Note: the PDK is modified. The flow below ran on ASAP7 with modified .lib files, in which the cells' delays, pin capacitances and power were randomly rescaled. The results are therefore not those of the original ASAP7. The other PDK files (.lef, .gds, wire RC) are unchanged.

$ cat config.mk
export PLATFORM = asap7
export DESIGN_NAME = yarp_mem_arbiter
export DESIGN_NICKNAME = d
export VERILOG_FILES = /design/src/rtl/yarp_mem_arbiter.sv
export SDC_FILE = /design/constraint.sdc
export NUM_CORES = 1
export LEC_CHECK = 0
export BUFFER_PORTS_ARGS = -buffer_cell BUFx2_ASAP7_75t_R
export CAP_MARGIN = 10
export CORE_UTILIZATION = 46
export CORNER = TC
export DETAILED_ROUTE_END_ITERATION = 12
export PLACE_DENSITY = 0.91
export RECOVER_POWER = 100
export SLEW_MARGIN = 15
export SYNTH_ARGS = -nofsm -noshare
export SYNTH_HDL_FRONTEND = slang
export SYNTH_SLANG_ARGS = --single-unit
export TC_NLDM_LIB_FILES = /design/modified/asap7sc7p5t_AO_RVT_TT_nldm_211120.lib /design/modified/asap7sc7p5t_INVBUF_RVT_TT_nldm_220122.lib /design/modified/asap7sc7p5t_OA_RVT_TT_nldm_211120.lib /design/modified/asap7sc7p5t_SIMPLE_RVT_TT_nldm_211120.lib /design/modified/asap7sc7p5t_SEQ_RVT_TT_nldm_220123.lib
$ cat constraint.sdc
# times in ps, capacitances in fF
create_clock -name clk -period 290 [get_ports clk]
set_input_delay 14.5 -clock clk [delete_from_list [all_inputs] [get_ports clk]]
set_output_delay 14.5 -clock clk [all_outputs]
set_load 1 [all_outputs]
$ cat src/rtl/yarp_mem_arbiter.sv
// Arbitrates YARP's single memory port between instruction fetch and load/store,
// with data priority and a streak counter that bounds fetch starvation.
//
// state | meaning
// ------+---------------------------------------------------------------
// IDLE  | no transaction; arbitrate and capture the winner's request
// ISSUE | mem_req_o asserted with stable payload, waiting for mem_gnt_i
// RESP  | request accepted, waiting for mem_rvalid_i to route to owner
module yarp_mem_arbiter #(
    parameter int ADDR_W          = 32,
    parameter int DATA_W          = 32,
    parameter int MAX_DATA_STREAK = 4
) (
    input  logic              clk,
    input  logic              reset_n,
    input  logic              instr_req_i,
    input  logic [ADDR_W-1:0] instr_addr_i,
    output logic              instr_gnt_o,
    output logic              instr_rvalid_o,
    output logic [DATA_W-1:0] instr_rdata_o,
    input  logic              data_req_i,
    input  logic [ADDR_W-1:0] data_addr_i,
    input  logic              data_wr_i,
    input  logic [1:0]        data_byte_i,
    input  logic [DATA_W-1:0] data_wdata_i,
    output logic              data_gnt_o,
    output logic              data_rvalid_o,
    output logic [DATA_W-1:0] data_rdata_o,
    output logic              mem_req_o,
    output logic [ADDR_W-1:0] mem_addr_o,
    output logic              mem_wr_o,
    output logic [1:0]        mem_byte_o,
    output logic [DATA_W-1:0] mem_wdata_o,
    input  logic              mem_gnt_i,
    input  logic              mem_rvalid_i,
    input  logic [DATA_W-1:0] mem_rdata_i,
    output logic              busy_o
);

    typedef enum logic [1:0] {
        IDLE  = 2'd0,
        ISSUE = 2'd1,
        RESP  = 2'd2
    } state_t;

    localparam logic [3:0] STREAK_MAX = 4'(MAX_DATA_STREAK);
    localparam logic [1:0] BYTE_WORD  = 2'b11;

    state_t     state_q, state_d;
    logic       owner_data_q;
    logic [3:0] streak_q;
    logic       fetch_pick;
    logic       data_pick;

    // Fetch wins when alone, or when data has held the port for a full streak.
    assign fetch_pick = instr_req_i && (!data_req_i || (streak_q == STREAK_MAX));
    assign data_pick  = data_req_i && !fetch_pick;

    always_comb begin
        state_d        = state_q;
        instr_gnt_o    = 1'b0;
        data_gnt_o     = 1'b0;
        mem_req_o      = 1'b0;
        instr_rvalid_o = 1'b0;
        data_rvalid_o  = 1'b0;
        case (state_q)
            IDLE: begin
                // Grants are combinational, so keep them quiet while reset is held.
                instr_gnt_o = fetch_pick && reset_n;
                data_gnt_o  = data_pick && reset_n;
                if (fetch_pick || data_pick) begin
                    state_d = ISSUE;
                end
            end
            ISSUE: begin
                mem_req_o = 1'b1;
                if (mem_gnt_i) begin
                    state_d = RESP;
                end
            end
            RESP: begin
                if (mem_rvalid_i) begin
                    instr_rvalid_o = !owner_data_q;
                    data_rvalid_o  = owner_data_q;
                    state_d        = IDLE;
                end
            end
            default: state_d = IDLE;
        endcase
    end

    assign busy_o        = (state_q != IDLE);
    assign instr_rdata_o = mem_rdata_i;
    assign data_rdata_o  = mem_rdata_i;

    always_ff @(posedge clk or negedge reset_n) begin
        if (!reset_n) begin
            state_q      <= IDLE;
            owner_data_q <= 1'b0;
            streak_q     <= 4'd0;
            mem_addr_o   <= '0;
            mem_wr_o     <= 1'b0;
            mem_byte_o   <= 2'b00;
            mem_wdata_o  <= '0;
        end else begin
            state_q <= state_d;
            if (state_q == IDLE && fetch_pick) begin
                owner_data_q <= 1'b0;
                streak_q     <= 4'd0;
                mem_addr_o   <= instr_addr_i;
                mem_wr_o     <= 1'b0;
                mem_byte_o   <= BYTE_WORD;
                mem_wdata_o  <= '0;
            end else if (state_q == IDLE && data_pick) begin
                owner_data_q <= 1'b1;
                if (!instr_req_i) begin
                    streak_q <= 4'd0;
                end else if (streak_q != STREAK_MAX) begin
                    streak_q <= streak_q + 4'd1;
                end
                mem_addr_o  <= data_addr_i;
                mem_wr_o    <= data_wr_i;
                mem_byte_o  <= data_byte_i;
                mem_wdata_o <= data_wdata_i;
            end
        end
    end

endmodule
$ cat asap7_excerpts/config.mk
# Some lines of asap7/config.mk
# A value set with ?= is a default, which the design's own settings replace.
export DONT_USE_CELLS          = *x1p*_ASAP7* *xp*_ASAP7*
export DONT_USE_CELLS          += SDF* ICG*
export MIN_ROUTING_LAYER       ?= M2
export MIN_CLK_ROUTING_LAYER   ?= M4
export MAX_ROUTING_LAYER       ?= M7
$ cat asap7_excerpts/tech.lef
# Some lines of asap7/lef/asap7_tech_1x_201209.lef
LAYER M1
  TYPE ROUTING ;
  DIRECTION VERTICAL ;
  PITCH 0.036 ;
  WIDTH 0.018 ;
END M1
LAYER M2
  TYPE ROUTING ;
  DIRECTION HORIZONTAL ;
  WIDTH 0.018 ;
  PITCH 0.045 0.036 ;
END M2
LAYER M3
  TYPE ROUTING ;
  DIRECTION VERTICAL ;
  PITCH 0.036 ;
  WIDTH 0.018 ;
END M3
LAYER M4
  TYPE ROUTING ;
  DIRECTION HORIZONTAL ;
  PITCH 0.048 ;
  WIDTH 0.024 ;
END M4
LAYER M5
  TYPE ROUTING ;
  DIRECTION VERTICAL ;
  PITCH 0.048 ;
  WIDTH 0.024 ;
END M5
LAYER M6
  TYPE ROUTING ;
  DIRECTION HORIZONTAL ;
  PITCH 0.064 ;
  WIDTH 0.032 ;
END M6
LAYER M7
  TYPE ROUTING ;
  DIRECTION VERTICAL ;
  PITCH 0.064 ;
  WIDTH 0.032 ;
  TYPE ROUTING ;
  DIRECTION VERTICAL ;
END M7
# Some lines of asap7/lef/asap7sc7p5t_28_R_1x_220121a.lef
SITE asap7sc7p5t
  CLASS CORE ;
  SIZE 0.054 BY 0.270 ;
END asap7sc7p5t
$ cat asap7_excerpts/setRC.tcl
# Some lines of asap7/setRC.tcl
# kohm/um and fF/um, for estimates until the routed wires are extracted.
set_layer_rc -layer M2 -resistance 4.62311E-02 -capacitance 1.84542E-01
set_layer_rc -layer M3 -resistance 3.63251E-02 -capacitance 1.53955E-01
set_layer_rc -layer M4 -resistance 2.03083E-02 -capacitance 1.89434E-01
set_layer_rc -layer M5 -resistance 1.93005E-02 -capacitance 1.71593E-01
set_layer_rc -layer M6 -resistance 1.18619E-02 -capacitance 1.76146E-01
set_layer_rc -layer M7 -resistance 1.25311E-02 -capacitance 1.47030E-01
set_wire_rc -signal -resistance 3.23151E-02 -capacitance 1.73323E-01
set_wire_rc -clock -resistance 5.13971E-02 -capacitance 1.44549E-01
$ cat asap7_excerpts/modified/cells.lib
/* modified .lib: these are not the original PDK's values */
/* Excerpt of the modified library that the flow read. Cells: for some kinds of gate, the type with
   the most total area after synthesis of run 1. It also covers part of the worst setup path after
   layout of run 1. Delay tables are given for some arcs of that path, cut to the rows and columns
   near its slews and loads. Of an arc's conditions, only those that set its delay on the path are
   kept. Further tables are examples, with their first few index points only. Units and nominal
   conditions, the same in each file, are given once. Other cells, attributes and tables are
   omitted. */
/* /design/modified/asap7sc7p5t_AO_RVT_TT_nldm_211120.lib (modified) */
library (asap7sc7p5t_AO_RVT_TT_nldm_211120) {
  delay_model : table_lookup;
  capacitive_load_unit (1,ff);
  leakage_power_unit : "1pW";
  time_unit : "1ps";
  voltage_unit : "1V";
  nom_voltage : 0.7;
  lu_table_template (delay_template_7x7_x1) {
    variable_1 : input_net_transition;
    variable_2 : total_output_net_capacitance;
  }
  power_lut_template (power_template_7x7_x1) {
    variable_1 : input_transition_time;
    variable_2 : total_output_net_capacitance;
  }
  cell (AO21x1_ASAP7_75t_R) {
    area : 0.08748;
    pin (Y) {
      direction : output;
      function : "(A1 * A2) + (B)";
      timing () {
        related_pin : "B";
        timing_sense : positive_unate;
        timing_type : combinational;
        when : "(!A1 * A2)";
        cell_rise (delay_template_7x7_x1) {
          index_1 ("5, 10, 20");
          index_2 ("2.88, 5.76, 11.52");
          values ( \
            "15.6453, 23.538, 39.225", \
            "16.8757, 24.7758, 40.4711", \
            "18.9386, 26.8558, 42.561" \
          );
        }
      }
    }
    pin (A1) {
      direction : input;
      capacitance : 0.550465;
      rise_capacitance : 0.550465;
      fall_capacitance : 0.542004;
    }
    pin (A2) {
      direction : input;
      capacitance : 0.56432;
      rise_capacitance : 0.56432;
      fall_capacitance : 0.563914;
    }
    pin (B) {
      direction : input;
      capacitance : 0.56503;
      rise_capacitance : 0.558865;
      fall_capacitance : 0.56503;
    }
  }
  cell (AO221x1_ASAP7_75t_R) {
    area : 0.1458;
    pin (Y) {
      direction : output;
      function : "(A1 * A2) + (B1 * B2) + (C)";
      timing () {
        related_pin : "C";
        timing_sense : positive_unate;
        timing_type : combinational;
        when : "(A1 * !A2 * !B1 * !B2)";
        cell_rise (delay_template_7x7_x1) {
          index_1 ("5, 10, 20, 40");
          index_2 ("1.44, 2.88, 5.76");
          values ( \
            "14.4968, 18.6027, 26.5324", \
            "15.7209, 19.8365, 27.7921", \
            "18.0288, 22.1422, 30.0899", \
            "21.9425, 26.0935, 34.0498" \
          );
        }
      }
    }
    pin (A1) {
      direction : input;
      capacitance : 0.467191;
      rise_capacitance : 0.460272;
      fall_capacitance : 0.467191;
    }
    pin (A2) {
      direction : input;
      capacitance : 0.43323;
      rise_capacitance : 0.431038;
      fall_capacitance : 0.43323;
    }
    pin (B1) {
      direction : input;
      capacitance : 0.512658;
      rise_capacitance : 0.512469;
      fall_capacitance : 0.512658;
    }
    pin (B2) {
      direction : input;
      capacitance : 0.480104;
      rise_capacitance : 0.480104;
      fall_capacitance : 0.474611;
    }
    pin (C) {
      direction : input;
      capacitance : 0.476841;
      rise_capacitance : 0.470499;
      fall_capacitance : 0.476841;
    }
  }
  cell (AO22x1_ASAP7_75t_R) {
    area : 0.13122;
    leakage_power () {
      value : 44.9667;
    }
    pin (Y) {
      direction : output;
      function : "(A1 * A2) + (B1 * B2)";
      internal_power () {
        related_pin : "B2";
        when : "(!A1 * !A2 * B1)";
        rise_power (power_template_7x7_x1) {
          index_1 ("5, 10");
          index_2 ("0.72, 1.44, 2.88");
          values ( \
            "0.099599, 0.103681, 0.107544", \
            "0.0968832, 0.100548, 0.104498" \
          );
        }
      }
    }
    pin (A1) {
      direction : input;
      capacitance : 0.369553;
      rise_capacitance : 0.369553;
      fall_capacitance : 0.369009;
    }
    pin (A2) {
      direction : input;
      capacitance : 0.40449;
      rise_capacitance : 0.400216;
      fall_capacitance : 0.40449;
    }
    pin (B1) {
      direction : input;
      capacitance : 0.392963;
      rise_capacitance : 0.392963;
      fall_capacitance : 0.387673;
    }
    pin (B2) {
      direction : input;
      capacitance : 0.419208;
      rise_capacitance : 0.419208;
      fall_capacitance : 0.419007;
    }
  }
}
/* /design/modified/asap7sc7p5t_INVBUF_RVT_TT_nldm_220122.lib (modified) */
library (asap7sc7p5t_INVBUF_RVT_TT_nldm_211120) {
  lu_table_template (delay_template_7x7_x1) {
    variable_1 : input_net_transition;
    variable_2 : total_output_net_capacitance;
  }
  power_lut_template (power_template_7x7_x1) {
    variable_1 : input_transition_time;
    variable_2 : total_output_net_capacitance;
  }
  cell (BUFx2_ASAP7_75t_R) {
    area : 0.0729;
    leakage_power () {
      value : 62.756;
    }
    pin (Y) {
      direction : output;
      function : "A";
      timing () {
        related_pin : "A";
        timing_sense : positive_unate;
        timing_type : combinational;
        cell_rise (delay_template_7x7_x1) {
          index_1 ("10, 20, 40");
          index_2 ("1.44, 2.88, 5.76");
          values ( \
            "16.6656, 19.5565, 24.9752", \
            "19.5428, 22.4532, 27.7509", \
            "24.3136, 27.3152, 32.6682" \
          );
        }
      }
      internal_power () {
        related_pin : "A";
        rise_power (power_template_7x7_x1) {
          index_1 ("5, 10, 20");
          index_2 ("1.44, 2.88, 5.76");
          values ( \
            "0.107752, 0.112904, 0.117558", \
            "0.105492, 0.110217, 0.115486", \
            "0.100788, 0.103804, 0.107187" \
          );
        }
      }
    }
    pin (A) {
      direction : input;
      capacitance : 0.59305;
      rise_capacitance : 0.59305;
      fall_capacitance : 0.592995;
    }
  }
  cell (INVx1_ASAP7_75t_R) {
    area : 0.04374;
    leakage_power () {
      value : 30.1837;
    }
    pin (Y) {
      direction : output;
      function : "!A";
    }
    pin (A) {
      direction : input;
      capacitance : 0.502142;
      rise_capacitance : 0.502142;
      fall_capacitance : 0.501914;
    }
  }
  cell (INVx4_ASAP7_75t_R) {
    area : 0.08748;
    pin (Y) {
      direction : output;
      function : "!A";
      timing () {
        related_pin : "A";
        timing_sense : negative_unate;
        timing_type : combinational;
        cell_rise (delay_template_7x7_x1) {
          index_1 ("5, 10, 20, 40");
          index_2 ("2.88, 5.76, 11.52");
          values ( \
            "4.58782, 6.64451, 10.7238", \
            "5.86004, 7.91182, 11.934", \
            "7.79912, 10.4647, 14.6737", \
            "10.4749, 14.1445, 19.62" \
          );
        }
      }
    }
    pin (A) {
      direction : input;
      capacitance : 1.89252;
      rise_capacitance : 1.89224;
      fall_capacitance : 1.89252;
    }
  }
}
/* /design/modified/asap7sc7p5t_OA_RVT_TT_nldm_211120.lib (modified) */
library (asap7sc7p5t_OA_RVT_TT_nldm_211120) {
  lu_table_template (delay_template_7x7_x1) {
    variable_1 : input_net_transition;
    variable_2 : total_output_net_capacitance;
  }
  cell (OA211x2_ASAP7_75t_R) {
    area : 0.11664;
    leakage_power () {
      value : 68.1318;
    }
    pin (Y) {
      direction : output;
      function : "(A1 * B * C) + (A2 * B * C)";
      timing () {
        related_pin : "A1";
        timing_sense : positive_unate;
        timing_type : combinational;
        cell_rise (delay_template_7x7_x1) {
          index_1 ("5, 10");
          index_2 ("1.44, 2.88");
          values ( \
            "20.3184, 23.5519", \
            "21.4066, 24.6443" \
          );
        }
      }
    }
    pin (A1) {
      direction : input;
      capacitance : 0.390474;
      rise_capacitance : 0.386498;
      fall_capacitance : 0.390474;
    }
    pin (A2) {
      direction : input;
      capacitance : 0.413526;
      rise_capacitance : 0.413321;
      fall_capacitance : 0.413526;
    }
    pin (B) {
      direction : input;
      capacitance : 0.31505;
      rise_capacitance : 0.31505;
      fall_capacitance : 0.310039;
    }
    pin (C) {
      direction : input;
      capacitance : 0.323563;
      rise_capacitance : 0.323563;
      fall_capacitance : 0.316685;
    }
  }
}
/* /design/modified/asap7sc7p5t_SIMPLE_RVT_TT_nldm_211120.lib (modified) */
library (asap7sc7p5t_SIMPLE_RVT_TT_nldm_211120) {
  lu_table_template (delay_template_7x7_x1) {
    variable_1 : input_net_transition;
    variable_2 : total_output_net_capacitance;
  }
  cell (AND2x2_ASAP7_75t_R) {
    area : 0.08748;
    leakage_power () {
      value : 77.8887;
    }
    pin (Y) {
      direction : output;
      function : "(A * B)";
    }
    pin (A) {
      direction : input;
      capacitance : 0.391494;
      rise_capacitance : 0.391494;
      fall_capacitance : 0.380783;
    }
    pin (B) {
      direction : input;
      capacitance : 0.426321;
      rise_capacitance : 0.42608;
      fall_capacitance : 0.426321;
    }
  }
  cell (AND2x4_ASAP7_75t_R) {
    area : 0.1458;
    pin (Y) {
      direction : output;
      function : "(A * B)";
      timing () {
        related_pin : "B";
        timing_sense : positive_unate;
        timing_type : combinational;
        cell_fall (delay_template_7x7_x1) {
          index_1 ("40, 80");
          index_2 ("2.88, 5.76, 11.52");
          values ( \
            "23.3303, 25.7657, 29.9185", \
            "30.1939, 32.8489, 37.1513" \
          );
        }
      }
    }
    pin (A) {
      direction : input;
      capacitance : 0.828484;
      rise_capacitance : 0.828484;
      fall_capacitance : 0.810113;
    }
    pin (B) {
      direction : input;
      capacitance : 0.798998;
      rise_capacitance : 0.798215;
      fall_capacitance : 0.798998;
    }
  }
  cell (NAND2x1_ASAP7_75t_R) {
    area : 0.08748;
    leakage_power () {
      value : 39.2313;
    }
    pin (Y) {
      direction : output;
      function : "(!A) + (!B)";
      timing () {
        related_pin : "A";
        timing_sense : negative_unate;
        timing_type : combinational;
        cell_rise (delay_template_7x7_x1) {
          index_1 ("5, 10, 20");
          index_2 ("0.72, 1.44, 2.88");
          values ( \
            "9.54693, 12.274, 17.593", \
            "11.1251, 13.9417, 19.2429", \
            "14.4906, 17.2541, 22.6211" \
          );
        }
      }
    }
    pin (A) {
      direction : input;
      capacitance : 0.802048;
      rise_capacitance : 0.802048;
      fall_capacitance : 0.772717;
    }
    pin (B) {
      direction : input;
      capacitance : 0.802168;
      rise_capacitance : 0.800963;
      fall_capacitance : 0.802168;
    }
  }
  cell (NOR2x1_ASAP7_75t_R) {
    area : 0.08748;
    leakage_power () {
      value : 53.3408;
    }
    pin (Y) {
      direction : output;
      function : "(!A * !B)";
      timing () {
        related_pin : "A";
        timing_sense : negative_unate;
        timing_type : combinational;
        cell_rise (delay_template_7x7_x1) {
          index_1 ("5, 10, 20");
          index_2 ("0.72, 1.44");
          values ( \
            "11.8701, 15.4584", \
            "13.7931, 17.4097", \
            "16.8464, 20.8708" \
          );
        }
      }
    }
    pin (A) {
      direction : input;
      capacitance : 0.801088;
      rise_capacitance : 0.770994;
      fall_capacitance : 0.801088;
    }
    pin (B) {
      direction : input;
      capacitance : 0.813744;
      rise_capacitance : 0.813744;
      fall_capacitance : 0.811768;
    }
  }
  cell (OR4x1_ASAP7_75t_R) {
    area : 0.10206;
    leakage_power () {
      value : 33.7542;
    }
    pin (Y) {
      direction : output;
      function : "(A) + (B) + (C) + (D)";
      timing () {
        related_pin : "A";
        timing_sense : positive_unate;
        timing_type : combinational;
        cell_rise (delay_template_7x7_x1) {
          index_1 ("5, 10");
          index_2 ("0.72, 1.44, 2.88");
          values ( \
            "9.44755, 11.5935, 15.6696", \
            "10.634, 12.7698, 16.8497" \
          );
        }
      }
    }
    pin (A) {
      direction : input;
      capacitance : 0.470978;
      rise_capacitance : 0.470978;
      fall_capacitance : 0.468073;
    }
    pin (B) {
      direction : input;
      capacitance : 0.435965;
      rise_capacitance : 0.427448;
      fall_capacitance : 0.435965;
    }
    pin (C) {
      direction : input;
      capacitance : 0.432744;
      rise_capacitance : 0.424253;
      fall_capacitance : 0.432744;
    }
    pin (D) {
      direction : input;
      capacitance : 0.448113;
      rise_capacitance : 0.438286;
      fall_capacitance : 0.448113;
    }
  }
  cell (TIEHIx1_ASAP7_75t_R) {
    area : 0.04374;
    leakage_power () {
      value : 0.657625;
    }
    pin (H) {
      direction : output;
      function : "1";
    }
  }
}
/* /design/modified/asap7sc7p5t_SEQ_RVT_TT_nldm_220123.lib (modified) */
library (asap7sc7p5t_SEQ_RVT_TT_nldm_220123) {
  lu_table_template (delay_template_7x7) {
    variable_1 : input_net_transition;
    variable_2 : total_output_net_capacitance;
  }
  power_lut_template (passive_power_template_7x1) {
    variable_1 : input_transition_time;
  }
  cell (DFFASRHQNx1_ASAP7_75t_R) {
    area : 0.37908;
    leakage_power () {
      value : 124.079;
    }
    pin (QN) {
      direction : output;
      function : "IQN";
      timing () {
        related_pin : "CLK";
        timing_sense : non_unate;
        timing_type : rising_edge;
        cell_fall (delay_template_7x7) {
          index_1 ("10, 20");
          index_2 ("2.88, 5.76, 11.52");
          values ( \
            "82.045, 98.0257, 123.753", \
            "86.0444, 102.028, 127.757" \
          );
        }
      }
    }
    pin (CLK) {
      direction : input;
      capacitance : 0.439754;
      rise_capacitance : 0.439754;
      fall_capacitance : 0.438041;
      internal_power () {
        when : "(!D * !RESETN * !SETN * !QN)";
        rise_power (passive_power_template_7x1) {
          index_1 ("5, 10, 20");
          values ( \
            "0.237642, 0.235056, 0.230713" \
          );
        }
      }
    }
    pin (D) {
      direction : input;
      capacitance : 0.533595;
      rise_capacitance : 0.533595;
      fall_capacitance : 0.530817;
    }
    pin (RESETN) {
      direction : input;
      capacitance : 0.7028;
      rise_capacitance : 0.7028;
      fall_capacitance : 0.700458;
    }
    pin (SETN) {
      direction : input;
      capacitance : 1.02548;
      rise_capacitance : 1.02338;
      fall_capacitance : 1.02548;
    }
    ff (IQN,IQNN) {
      clear : "!SETN";
      clocked_on : "CLK";
      next_state : "!D";
      preset : "!RESETN";
    }
  }
}
Results with the modified .lib:
* Cells and area after synthesis of run 1, for the excerpt's cell types
** Instances and area
- DFFASRHQNx1 :: count 74, area of all instances 28.052 um^2
- AO22x1 :: count 45, area of all instances 5.905 um^2
- BUFx2 :: count 78, area of all instances 5.686 um^2
- AO221x1 :: count 32, area of all instances 4.666 um^2
- INVx1 :: count 77, area of all instances 3.368 um^2
- AND2x2 :: count 35, area of all instances 3.062 um^2
- AO21x1 :: count 9, area of all instances 0.787 um^2
- NOR2x1 :: count 7, area of all instances 0.612 um^2
- OA211x2 :: count 3, area of all instances 0.350 um^2
- AND2x4 :: count 1, area of all instances 0.146 um^2
- OR4x1 :: count 1, area of all instances 0.102 um^2
- INVx4 :: count 1, area of all instances 0.087 um^2
- NAND2x1 :: count 1, area of all instances 0.087 um^2
- TIEHIx1 :: count 1, area of all instances 0.044 um^2
- other types (10) :: count 48, area of all instances 5.847 um^2
- all cells :: count 413, area of all instances 58.801 um^2

* Slew, load and delay along the final worst setup path of run 1
Extracted parasitics: loads include the wires, and delays are computed at the effective capacitance, not at the whole load.
** Start of the path
- Kind :: reg-to-reg
- Launch clock arrival :: 54.9 ps
** Arc by arc
- DFFASRHQNx1 :: arc CLK->QN, edges rise->fall, wire delay to the input 0.0 ps, input slew 19.8 ps, load capacitance 3.84 fF, arc delay 91.2 ps, output arrival 146.1 ps
- AND2x4 :: arc B->Y, edges fall->fall, wire delay to the input 0.2 ps, input slew 54.4 ps, load capacitance 4.89 fF, arc delay 27.4 ps, output arrival 173.7 ps
- INVx4 :: arc A->Y, edges fall->rise, wire delay to the input 0.3 ps, input slew 11.6 ps, load capacitance 1.49 fF, arc delay 5.1 ps, output arrival 179.1 ps
- AO21x1 :: arc B->Y, edges rise->rise, wire delay to the input 0.1 ps, input slew 4.8 ps, load capacitance 10.30 fF, arc delay 34.1 ps, output arrival 213.4 ps
- BUFx6f :: arc A->Y, edges rise->rise, wire delay to the input 2.6 ps, input slew 69.6 ps, load capacitance 23.18 fF, arc delay 33.1 ps, output arrival 249.0 ps
- AO22x1 :: arc A2->Y, edges rise->rise, wire delay to the input 13.0 ps, input slew 54.9 ps, load capacitance 1.54 fF, arc delay 26.7 ps, output arrival 288.7 ps
- AO221x1 :: arc C->Y, edges rise->rise, wire delay to the input 0.2 ps, input slew 15.0 ps, load capacitance 1.46 fF, arc delay 16.9 ps, output arrival 305.8 ps
- BUFx2 :: arc A->Y, edges rise->rise, wire delay to the input 0.2 ps, input slew 14.6 ps, load capacitance 0.69 fF, arc delay 16.5 ps, output arrival 322.5 ps
** End of the path
- Data arrival time :: 322.6 ps
- Required time :: 326.9 ps
- Slack :: 4.4 ps

Results with the modified .lib:
==> summary.md, run 1 <==
| Metric | Value |
|---|---|
| Gr busiest metal | M2 |
| Worst-path maximum fanout | 39 |
| Crit path DAT | 323 ps |
| Drt wl/cell | 2.03 um |
| Leak | 0.0279 uW |
| Worst Clk Skew | 3.33 ps |
| Global route overflow | 0 |
| Power, Total | 1390 uW |
| Die Wd | 13.3 um |
| Clock buffer count from CTS | 9 |
| CTS H-tree lvls | 3 |
| Die Y | 13.3 um |
| Nets | 963 |
| CTS clk-pin slew, worst paths | 21 ps |
| Buffer count from post-CTS setup fixing | 0 |
| FMAX | 3.50 GHz |
| Fin crit share | 98.5% |
| Clock Path Buffers | 2 |
| Worst reg2reg startpoint | state_q[0]$_DFFE_PN0P_ |
| Number of synthesized register bits | 74 |
| Grt M4 use | 3.80% |
| M2 usage | 23.2% |
| First-pass GRT wire length | 2530 um |
| Place WS | 42.4 ps |
| Crit-path slowest cell | DFFASRHQNx1 |
| Hold Buf Count CTS | 137 |
| Diodes inserted | 0 |
| WL final | 1850 um |
| Post-synthesis sequential area ratio | 47.7% |
| Final hold vios | 0 |
| # setup viols final | 0 |
| Post-synth top flop | DFFASRHQNx1 |
| Reg-to-reg slack, setup | 4 ps |
| Largest net degree at the start of global routing | 60 |
| ANT nets after route | 0 |
| Num ports | 274 |
| Asr flop ratio synth | 100% |
| Max-slew violations | 0 |
| Drt drc | 0 |
| Slew at the pin closest to its max-slew limit | 216 ps |
| PD cells | 15,400 mW/mm^2 |
| Share of layout cells above drive strength 1 | 59.3% |
| M3 Use GR | 21.8% |
| Syn Std Cell Area | 58.8 um^2 |
| CTS root buf | BUFx4 |
| Core Area | 124 um^2 |
| Clock sinks | 74 |
| Initial core utilization | 47.3% |
| CTS resizes | 0 |
| First DRT Iteration DRCs | 115 |
| Worst VDD drop | 10.6 mV |
| RSZ-0062 raised after global routing | no |
| Synth Instances | 413 |
| Core Rows | 41 |
| MaxCap Viol Count | 0 |
| CP bufs+invs | 3 |
| Status | finished, final reports clean |
| Startpoint types | register |
| Layout Utilization | 72.1% |
| Post-DP HPWL | 1050 um |
| Worst Reg-to-Reg Cells | 7 |
| Fin crit period | 286 ps |
| Area grow syn2layout | 52.5% |
| RePlAce Congestion | 0.544 |
| Syn avg cell area | 0.142 um^2 |
| Critical Path RT | 327 ps |
| Worst setup EP type | register |
| Routed vias | 5,955 |
| Setup_tns | 0 ps |
| Vias per inst | 6.53 |
| Final setup margin | 4.36 ps |
| I/O Buffers | 177 |
| Reg2reg end | mem_addr_o[15]$_DFFE_PN0P_ |
| WS Path Type | reg2reg |
| Die area | 177 um^2 |
| Slowest stage delay, CP | 91 ps |
| CTS tree | done |
| Slew headroom | 32.4% |
| Hold_ws | 1.61 ps |
| Global Route Usage Sum | 11.0% |
| Vias in the first global route | 5,183 |
| Crit-path cells | AND2x4, INVx4, AO21x1, BUFx6f, AO22x1, AO221x1, BUFx2 |
| Delay-heaviest family, CP | flip-flops |
| Netlist cell types | 24 |
| Syn. warnings | 1 |
| Worst skew pair latency | 55 ps |
| Min-Delay Path Class | in2async |
| First-pass DRT Iterations | 4 |
## worst reg2reg max path: cells and delay by family, from the launching register on
| kind | cells | stage delay [ps] |
|---|---|---|
| flip-flops | 1 | 91 |
| AO/OA/AOI/OAI | 3 | 91 |
| buffers and inverters | 3 | 58 |
| AND/OR/NAND/NOR | 1 | 28 |
## stage by stage
step	cells	cell area (um^2)
after detailed placement	661	70.9
final	912	89.7
after global placement	661	70.9
after CTS	813	82.5
after global routing	912	89.7
after floorplan	486	62.0
## cell usage in the layout (no fill, tap or decap), drive strengths merged
| master | n |
|---|---|
| DFFASRHQN | 74 |
| INV | 82 |
| AND2 | 36 |
| NAND2 | 1 |
| AO32 | 1 |
| OR2 | 1 |
| AOI22 | 2 |
| AO21 | 9 |
| OA21 | 1 |
| AO221 | 32 |
| NOR2 | 7 |
| OA211 | 3 |
| BUF | 429 |
| AO22 | 65 |
| OR4 | 1 |
| TIEHI | 74 |
| AND3 | 7 |
| AND4 | 4 |
| AOI21 | 1 |
## flip-flops by register name, indices dropped and copies added (netlist names)
| signal | flops |
|---|---|
| owner_data_q | 1 |
| mem_wr_o | 1 |
| state_q | 2 |
| mem_byte_o | 2 |
| streak_q | 4 |
| mem_wdata_o | 32 |
| mem_addr_o | 32 |
## Yosys cell counts, types with 2 or more instances
master	n	share of area, %
BUFx6f	4	0.99
AND2x2	35	5.2
AOI22x1	2	0.50
OA211x2	3	0.60
AO21x1	9	1.3
AO22x2	20	5.0
DFFASRHQNx1	74	48
AO221x1	32	7.9
BUFx3	7	1.0
NOR2x1	7	1.0
AO22x1	45	10
AND4x1	4	0.69
AND3x1	7	1.0
INVx1	77	5.7
BUFx2	78	9.7
## cell families after synthesis
logic type	synth area share, %
compound gates	25.9
simple gates	8.70
other cells	0.0744
buf+inv	17.6
flops	47.7
## routing by layer
| layer | wire [um] | part of all wire, % | vias to the layer above |
|---|---|---|---|
| M1 | - | - | 2092 |
| M2 | 522 | 28 | 3003 |
| M3 | 902 | 49 | 626 |
| M4 | 277 | 15 | 192 |
| M5 | 137 | 7.4 | 42 |
| M6 | 13 | 0.70 | 0 |
| M7 | 0 | 0 | - |
## final cells by class
type                            instances  area (um^2)
Inverter                               78         3.46
Timing Repair Buffer                  418         30.6
Multi-Input combinational cell        171         20.3
Tie cell                               74         3.24
Tap cell                               82         2.39
Fill cell                             502         34.7
Clock buffer                           11         1.27
Sequential cell                        74         28.1
Clock inverter                          4        0.379
## power breakdown
| part | internal, uW | leakage, uW | switching, uW |
|---|---|---|---|
| registers | 430 | 0.00534 | 48.3 |
| logic | 353 | 0.0215 | 393 |
| clock network | 53.9 | 0.000985 | 107 |
## worst max-delay path by stage
stage                             from                          to  slack, ps  depth (start not counted)
6_report        state_q[0]$_DFFE_PN0P_  mem_addr_o[15]$_DFFE_PN0P_          4                          7
5_1_grt         state_q[0]$_DFFE_PN0P_  mem_addr_o[15]$_DFFE_PN0P_          3                          7
4_1_cts        streak_q[0]$_DFFE_PN0P_                 instr_gnt_o         23                          5
3_5_place_dp    state_q[0]$_DFFE_PN0P_  mem_addr_o[27]$_DFFE_PN0P_         42                          6
2_1_floorplan   state_q[0]$_DFFE_PN0P_   mem_byte_o[0]$_DFFE_PN0P_         76                          7
3_3_place_gp    state_q[0]$_DFFE_PN0P_   mem_addr_o[9]$_DFFE_PN0P_         48                          6
(Power assumes the default switching activity.)
==> inputs of run 2 (changes only) <==
- ABC_AREA: default -> 1
- CORE_UTILIZATION: 46 -> 47
Results with the modified .lib:
==> run 2 against run 1 <==
Die area up 4.7%. Core utilization grew 4.8 points. Routed wire length is 8.6% higher. Design area rose by 12%. Largest power group unchanged. Largest cell class unchanged.
==> summary.md, run 2 <==
| Metric | Value |
|---|---|
| Post-DP HPWL | 1100 um (+4.7%) |
| Critical Path RT | 326 ps (about the same) |
| Initial core utilization | 48.4% (+1.1 points) |
| Place WS | 41.6 ps (-0.821 ps) |
| Number of synthesized register bits | 74 (unchanged) |
| Hold_ws | 0.132 ps (-1.48 ps) |
| Syn. warnings | 1 (unchanged) |
| RSZ-0062 raised after global routing | no |
| # setup viols final | 0 (unchanged) |
| Crit path DAT | 317 ps (-6 ps) |
| Commonest non-fill, non-tap cells in the layout | BUFx2 (487), INVx1 (93), DFFASRHQNx1 (74), TIEHIx1 (74), OAI21x1 (69) |
| FMAX | 3.56 GHz (+1.8%) |
| Commonest non-fill, non-tap cell in the layout | BUFx2 |
| Global route overflow | 0 (unchanged) |
| Worst VDD drop | 6.68 mV (-37%) |
| CTS tree | done |
| Die Wd | 13.6 um (+2.3%) |
| Hold path startpoint | instr_addr_i[20] |
| Core Rows | 42 (+2.4%) |
| Clock buffer count from CTS | 9 (unchanged) |
| Slew at the pin closest to its max-slew limit | 174 ps (-42.2 ps) |
| Largest registers | mem_addr_o (32), mem_wdata_o (32), streak_q (4) |
| Status | finished, final reports clean |
| ANT nets after route | 0 (unchanged) |
| Die Y | 13.6 um (+2.3%) |
| Reg-to-reg slack, setup | 9 ps (+5 ps) |
| Gr busiest metal | M3 |
| Vias in the first global route | 5,611 (+8.3%) |
| Asr flop ratio synth | 100% (unchanged) |
| Synth top cells by count | INVx1 (84), BUFx2 (80), DFFASRHQNx1 (74) |
| Final hold vios | 0 (unchanged) |
| Clk pwr share | 11.3% (-0.3 points) |
| RePlAce Congestion | 0.564 (+3.8%) |
| Setup crit start | state_q[1]$_DFFE_PN0P_ |
| Grt M4 use | 4.31% (+0.50 points) |
| Reg2reg end | mem_wdata_o[11]$_DFFE_PN0P_ |
| M2 usage | 21.2% (-2.1 points) |
| Layout Utilization | 77.0% (+4.8 points) |
| Sequential share of power | 29.8% (-4.7 points) |
| Startpoint types | register |
| Critical Path Sink | mem_wdata_o[11]$_DFFE_PN0P_ |
| Power, Total | 1680 uW (+21%) |
| Switching power | 771 uW (+41%) |
| Internal | 905 uW (+8.1%) |
| Slowest stage delay, CP | 87 ps (-4 ps) |
| Drt wl/cell | 1.90 um (-6.5%) |
| First-pass DRT Iterations | 4 (unchanged) |
| Diodes inserted | 0 (unchanged) |
| Yosys top cell by area | DFFASRHQNx1 |
| Share of layout cells above drive strength 1 | 55.8% (-3.5 points) |
| Final setup margin | 9.42 ps (+5.06 ps) |
| Worst-path maximum fanout | 15 (-62%) |
| Synth Instances | 478 (+16%) |
| Fin crit period | 281 ps (-5.06 ps) |
| Max-slew violations | 0 (unchanged) |
| Die area | 185 um^2 (+4.7%) |
| WL final | 2010 um (+8.6%) |
| Yosys top cell area share | 44.2% (-3.5 points) |
| First DRT Iteration DRCs | 105 (-8.7%) |
| Crit path top cell by count | INVx1 |
| Area grow syn2layout | 59.0% |
| CTS clk-pin slew, worst paths | 21 ps (about the same) |
| Nets | 1,107 (+15%) |
| CTS H-tree lvls | 3 (unchanged) |
| Fin crit share | 96.8% (-1.7 points) |
| CTS root buf | BUFx4 |
| Syn avg cell area | 0.133 um^2 (-6.8%) |
| Synth area leaders | DFFASRHQNx1 (44%), OAI21x1 (13%), BUFx2 (9.2%) |
| MaxCap Viol Count | 0 (unchanged) |
| PD cells | 16,600 mW/mm^2 (+7.6%) |
| WS Path Type | reg2reg |
| Setup_tns | 0 ps (unchanged) |
| Core Area | 131 um^2 (+5.4%) |
| Top-count cell post-synth | INVx1 |
| Worst Clk Skew | 3.69 ps (+0.367 ps) |
| I/O Buffers | 177 (unchanged) |
| Worst reg2reg startpoint | state_q[1]$_DFFE_PN0P_ |
| Worst Reg-to-Reg Cells | 8 (+1) |
| Post-synth top flop | DFFASRHQNx1 |
| Routed vias | 6,409 (+7.6%) |
| Drt drc | 0 (unchanged) |
| Vias per inst | 6.05 (-7.3%) |
| Crit-path cells | NAND2x2, INVx1, NAND2x1, AOI21x1, BUFx6f, AOI22x1, BUFx2, INVx1 |
| Global Route Usage Sum | 11.4% (+0.39 points) |
| Post-synthesis sequential area ratio | 44.2% (-3.5 points) |
| M3 Use GR | 24.1% (+2.2 points) |
| Leak | 0.0328 uW (+18%) |
| Worst setup EP type | register |
| Clock Path Buffers | 2 (unchanged) |
| Syn Std Cell Area | 63.4 um^2 (+7.9%) |
| Num ports | 274 (unchanged) |
| Netlist cell types | 20 (-17%) |
| Crit-path slowest cell | DFFASRHQNx1 |
| Min-Delay Path Class | in2reg |
| First-pass GRT wire length | 2660 um (+4.9%) |
| Slew headroom | 45.6% (+13 points) |
| Clock sinks | 74 (unchanged) |
| Largest net degree at the start of global routing | 70 (+17%) |
| Worst skew pair latency | 55 ps (about the same) |
| Sw frac | 46.0% (+6.4 points) |
| Comb pwr share | 58.9% (+5.0 points) |
==> run 2: cell types whose count changed after synthesis, moves of 20 or more <==
cell     before  now
AOI21x1       1   34
INVx2         0   29
OAI21x1       0   69
AO22x2       20    0
AO221x1      32    0
AO22x1       45    0
AO21x1        9   36
AND2x2       35    3
AOI22x1       2   36
==> run 2: final cells by class <==
class	instances	area [um^2]
repair buffers	499	37.0
fillers	533	30.2
flip-flops and latches	74	28.1
multi-input cells	198	22.7
inverters	114	5.31
tie cells	74	3.24
well taps	84	2.45
clock buffers	14	1.97
clock inverters	2	0.131
==> run 2: worst min path at each step <==
stage                                              to  slack [ps]  depth (start not counted)
after floorplan             mem_addr_o[0]$_DFFE_PN0P_         -11                          0
after global placement    mem_wdata_o[14]$_DFFE_PN0P_          25                          3
after detailed placement  mem_wdata_o[19]$_DFFE_PN0P_          26                          3
after CTS                  mem_addr_o[13]$_DFFE_PN0P_         -36                          3
after global routing       mem_addr_o[20]$_DFFE_PN0P_           1                          5
final                      mem_addr_o[20]$_DFFE_PN0P_         0.1                          5
==> run 2: power groups by stage <==
stage	clock (uW)	sequential (uW)	combinational, uW
final	189	500	987
after global routing	197	506	1040
after CTS	188	496	878
after detailed placement	0	503	776
after global placement	0	499	759
after floorplan	0	492	605
==> run 2: kinds of logic (layout without fill, tap and decap cells) <==
| kind of cell | after synthesis | count (layout) | synth area share (%) |
|---|---|---|---|
| buffers and inverters | 205 | 629 | 19.7 |
| AOI/OAI and AO/OA | 176 | 176 | 32.3 |
| DFF | 74 | 74 | 44.2 |
| and+or+nand+nor | 20 | 20 | 3.10 |
| xor gates and xnor gates | 2 | 2 | 0.506 |
| other | 1 | 74 | 0.0690 |
==> run 2: through the flow <==
step                      instance area, um^2  instances
final                                     101       1059
after global routing                      101       1059
after detailed placement                 76.1        731
after CTS                                89.1        897
after floorplan                          66.6        551
after global placement                   76.1        731
==> run 2: repair_timing <==
| item | in CTS | in global routing |
|---|---|---|
| hold buffers | 150 | 158 |
| resized for setup | 0 | 2 |
| endpoints found under the hold margin | 103 | 69 |
| setup endpoints to repair | 0 | 2 |
| setup buffers | 0 | 4 |
==> run 2: metal layers <==
layer / up-vias / routed length (um)
M7: - / 0
M6: 0 / 5
M5: 30 / 156
M4: 198 / 203
M3: 501 / 1100
M2: 3316 / 548
M1: 2364 / -
==> run 2: worst max-delay path: cells and delay by family, from the launching register on <==
kind	cells	cell delay, ps
AOI/OAI and AO/OA	2	56
buffers and inverters	4	76
DFF	1	87
and+or+nand+nor	2	35
==> inputs of run 3 (changes only) <==
--- a/config.mk
+++ b/config.mk
@@ -12,4 +12,5 @@
 export CORNER = TC
 export DETAILED_ROUTE_END_ITERATION = 12
+export GPL_ROUTABILITY_DRIVEN = 0
 export PLACE_DENSITY = 0.91
 export RECOVER_POWER = 100
==> constraint.sdc (replaced) <==
# times in ps, capacitances in fF
create_clock -name clk -period 290 [get_ports clk]
set_input_delay 87 -clock clk [delete_from_list [all_inputs] [get_ports clk]]
set_output_delay 87 -clock clk [all_outputs]
set_load 1 [all_outputs]
Results with the modified .lib:
==> run 3 against run 2 <==
The run now ends with negative setup slack unresolved. Sequential cell count unchanged. Setup slack got worse by 31 ps. Combinational power decreased by 20%. Hold slack improved by 15 ps. Register-to-register slack got worse by 5 ps. Global-route usage decreased by 1.9 points.
==> summary.md, run 3 (synthesis gave the netlist of run 2 again) <==
| Metric | Value |
|---|---|
| Startpoint types | register |
| Vias in the first global route | 4,776 (-15%) |
| ANT nets after route | 0 (unchanged) |
| Fin crit share | 108% (+11 points) |
| Global Route Usage Sum | 9.46% (-1.9 points) |
| Placed insts | 733 (+0.27%) |
| Nets | 801 (-28%) |
| Post-DP HPWL | 1090 um (-0.86%) |
| Core Area | 131 um^2 (unchanged) |
| PD cells | 18,700 mW/mm^2 (+12%) |
| Worst-path maximum fanout | 3 (-12) |
| Worst Reg-to-Reg Cells | 6 (-2) |
| Worst setup EP type | output port |
| Worst skew pair latency | 55 ps (about the same) |
| Clock buffer count from CTS | 9 (unchanged) |
| I/O Buffers | 177 (unchanged) |
| CTS clk-pin slew, worst paths | 21 ps (about the same) |
| Area grow syn2layout | 24.2% |
| WL final | 1410 um (-30%) |
| Die Y | 13.6 um (unchanged) |
| Drt drc | 0 (unchanged) |
| Final hold vios | 0 (unchanged) |
| Vias per inst | 6.41 (+5.9%) |
| Slew headroom | 19.6% (-26 points) |
| Clock Path Buffers | 2 (unchanged) |
| Commonest non-fill, non-tap cells in the layout | BUFx2 (177), INVx1 (84), DFFASRHQNx1 (74), TIEHIx1 (74), OAI21x1 (69) |
| Initial core utilization | 48.4% (unchanged) |
| Crit path top cell by count | NAND2x1 |
| Delay-heaviest family, CP | flip-flops |
| Failing checks | negative setup slack |
| First-pass DRT Iterations | 4 (unchanged) |
| Status | finished, violations left |
| Grt M4 use | 3.96% (-0.35 points) |
| Slew at the pin closest to its max-slew limit | 257 ps (+83.3 ps) |
| Slowest stage delay, CP | 79 ps (-8 ps) |
| Die Wd | 13.6 um (unchanged) |
| Core Rows | 42 (unchanged) |
| WS Path Type | reg2out |
| Critical Path Sink | data_gnt_o |
| Leak | 0.0231 uW (-30%) |
| Clock sinks | 74 (unchanged) |
| Crit path DAT | 225 ps (-92 ps) |
| Non-Filler Instances | 753 (-29%) |
| Num ports | 274 (unchanged) |
| CTS root buf | BUFx4 |
| Worst reg2reg startpoint | state_q[1]$_DFFE_PN0P_ |
| Commonest non-fill, non-tap cell in the layout | BUFx2 |
| Diodes inserted | 0 (unchanged) |
| Fin crit period | 312 ps (+31.3 ps) |
| # setup viols final | 4 (+4) |
| Critical Path RT | 203 ps (-123 ps) |
| Share of layout cells above drive strength 1 | 37.2% (-19 points) |
| First DRT Iteration DRCs | 110 (+4.8%) |
| CP bufs+invs | 2 (-2) |
| Reg-to-reg slack, setup | 4 ps (-5 ps) |
| CTS tree | done |
| Crit-path cells | INVx1, NAND2x1, OAI21x1, NAND2x1, AND4x1, BUFx3 |
| Setup crit start | streak_q[2]$_DFFE_PN0P_ |
| Final setup margin | -21.8 ps (-31.3 ps) |
| MaxCap Viol Count | 0 (unchanged) |
| Die area | 185 um^2 (unchanged) |
| First-pass GRT wire length | 2250 um (-15%) |
| Largest net degree at the start of global routing | 71 (+1.4%) |
| Max-slew violations | 0 (unchanged) |
| Crit path depth | 6 (-2) |
| Worst VDD drop | 5.06 mV (-24%) |
| FMAX | 3.21 GHz (-10%) |
| Routed vias | 4,824 (-25%) |
| RSZ-0062 raised after global routing | yes |
| Reg2reg end | mem_wdata_o[17]$_DFFE_PN0P_ |
| M2 usage | 18.6% (-2.6 points) |
| Crit-path slowest cell | DFFASRHQNx1 |
| Gr busiest metal | M2 |
| Drt wl/cell | 1.87 um (-1.8%) |
| Min-Delay Path Class | in2async |
| Global route overflow | 0 (unchanged) |
| Layout Utilization | 60.1% (-17 points) |
| M3 Use GR | 18.4% (-5.7 points) |
| Worst Clk Skew | 4.18 ps (+0.486 ps) |
| Largest registers | mem_addr_o (32), mem_wdata_o (32), streak_q (4) |
| CTS H-tree lvls | 3 (unchanged) |
## run 3: area by class of cell
class / instances / area [um^2]
clock buffer: 15 / 2.17
multi-input combinational: 198 / 22.9
fill: 675 / 52.3
tap: 84 / 2.45
tie: 74 / 3.24
clock inverter: 1 / 0.0875
inverter: 114 / 5.44
timing repair buffer: 193 / 14.4
sequential: 74 / 28.1
## run 3: report_power, final
group | leakage [uW] | switching, uW | total (uW) | internal (uW)
Combinational | 0.0164 | 507 | 786 | 279
Clock | 0.00140 | 103 | 192 | 89.4
Sequential | 0.00534 | 60.8 | 493 | 432
Total | 0.0231 | 670 | 1470 | 800
## run 3: per-stage QoR
step	hold slack (ps)	total power [uW]	setup TNS (ps)	setup slack, ps	cell area, um^2
after floorplan	60.2	1100	0	0.465	66.6
after global placement	62.3	1260	0	31.1	76.2
after detailed placement	62.7	1280	0	27.6	76.2
after CTS	13.8	1470	-55.0	-30.6	78.6
after global routing	10.9	1540	-92.2	-33.4	78.8
final	15.1	1470	-44.5	-21.8	78.8
## run 3: worst min path at each step
stage,startpoint,endpoint,slack [ps],depth (start not counted)
after floorplan,mem_byte_o[0]$_DFFE_PN0P_,mem_byte_o[0]$_DFFE_PN0P_,60,1
after detailed placement,mem_byte_o[0]$_DFFE_PN0P_,mem_byte_o[0]$_DFFE_PN0P_,63,1
after global routing,reset_n,mem_addr_o[28]$_DFFE_PN0P_,11,1
after global placement,mem_byte_o[1]$_DFFE_PN0P_,mem_byte_o[1]$_DFFE_PN0P_,62,1
final,reset_n,mem_addr_o[29]$_DFFE_PN0P_,15,1
after CTS,reset_n,mem_addr_o[29]$_DFFE_PN0P_,14,1
## run 3: metal layers
layer / wire, um / vias to the layer above
M1: - / 1752
M2: 438 / 2489
M3: 661 / 367
M4: 161 / 182
M5: 137 / 34
M6: 6 / 0
M7: 0 / -
## run 3: timing repair
| item | 4_1_cts | 5_1_grt |
|---|---|---|
| pin swaps | 4 | 4 |
| setup buffers | 1 | 3 |
| resized for setup | 3 | 6 |
| endpoints found under the setup margin | 4 | 5 |
| hold buffers | 0 | 0 |
## run 3: worst reg2reg max path, stage delays in order (launching register included)
cell,delay (ps)
DFFASRHQNx1,90
NAND2x2,24
INVx3,18
NAND2x2,24
BUFx2,62
AOI22x1,39
INVx2,7
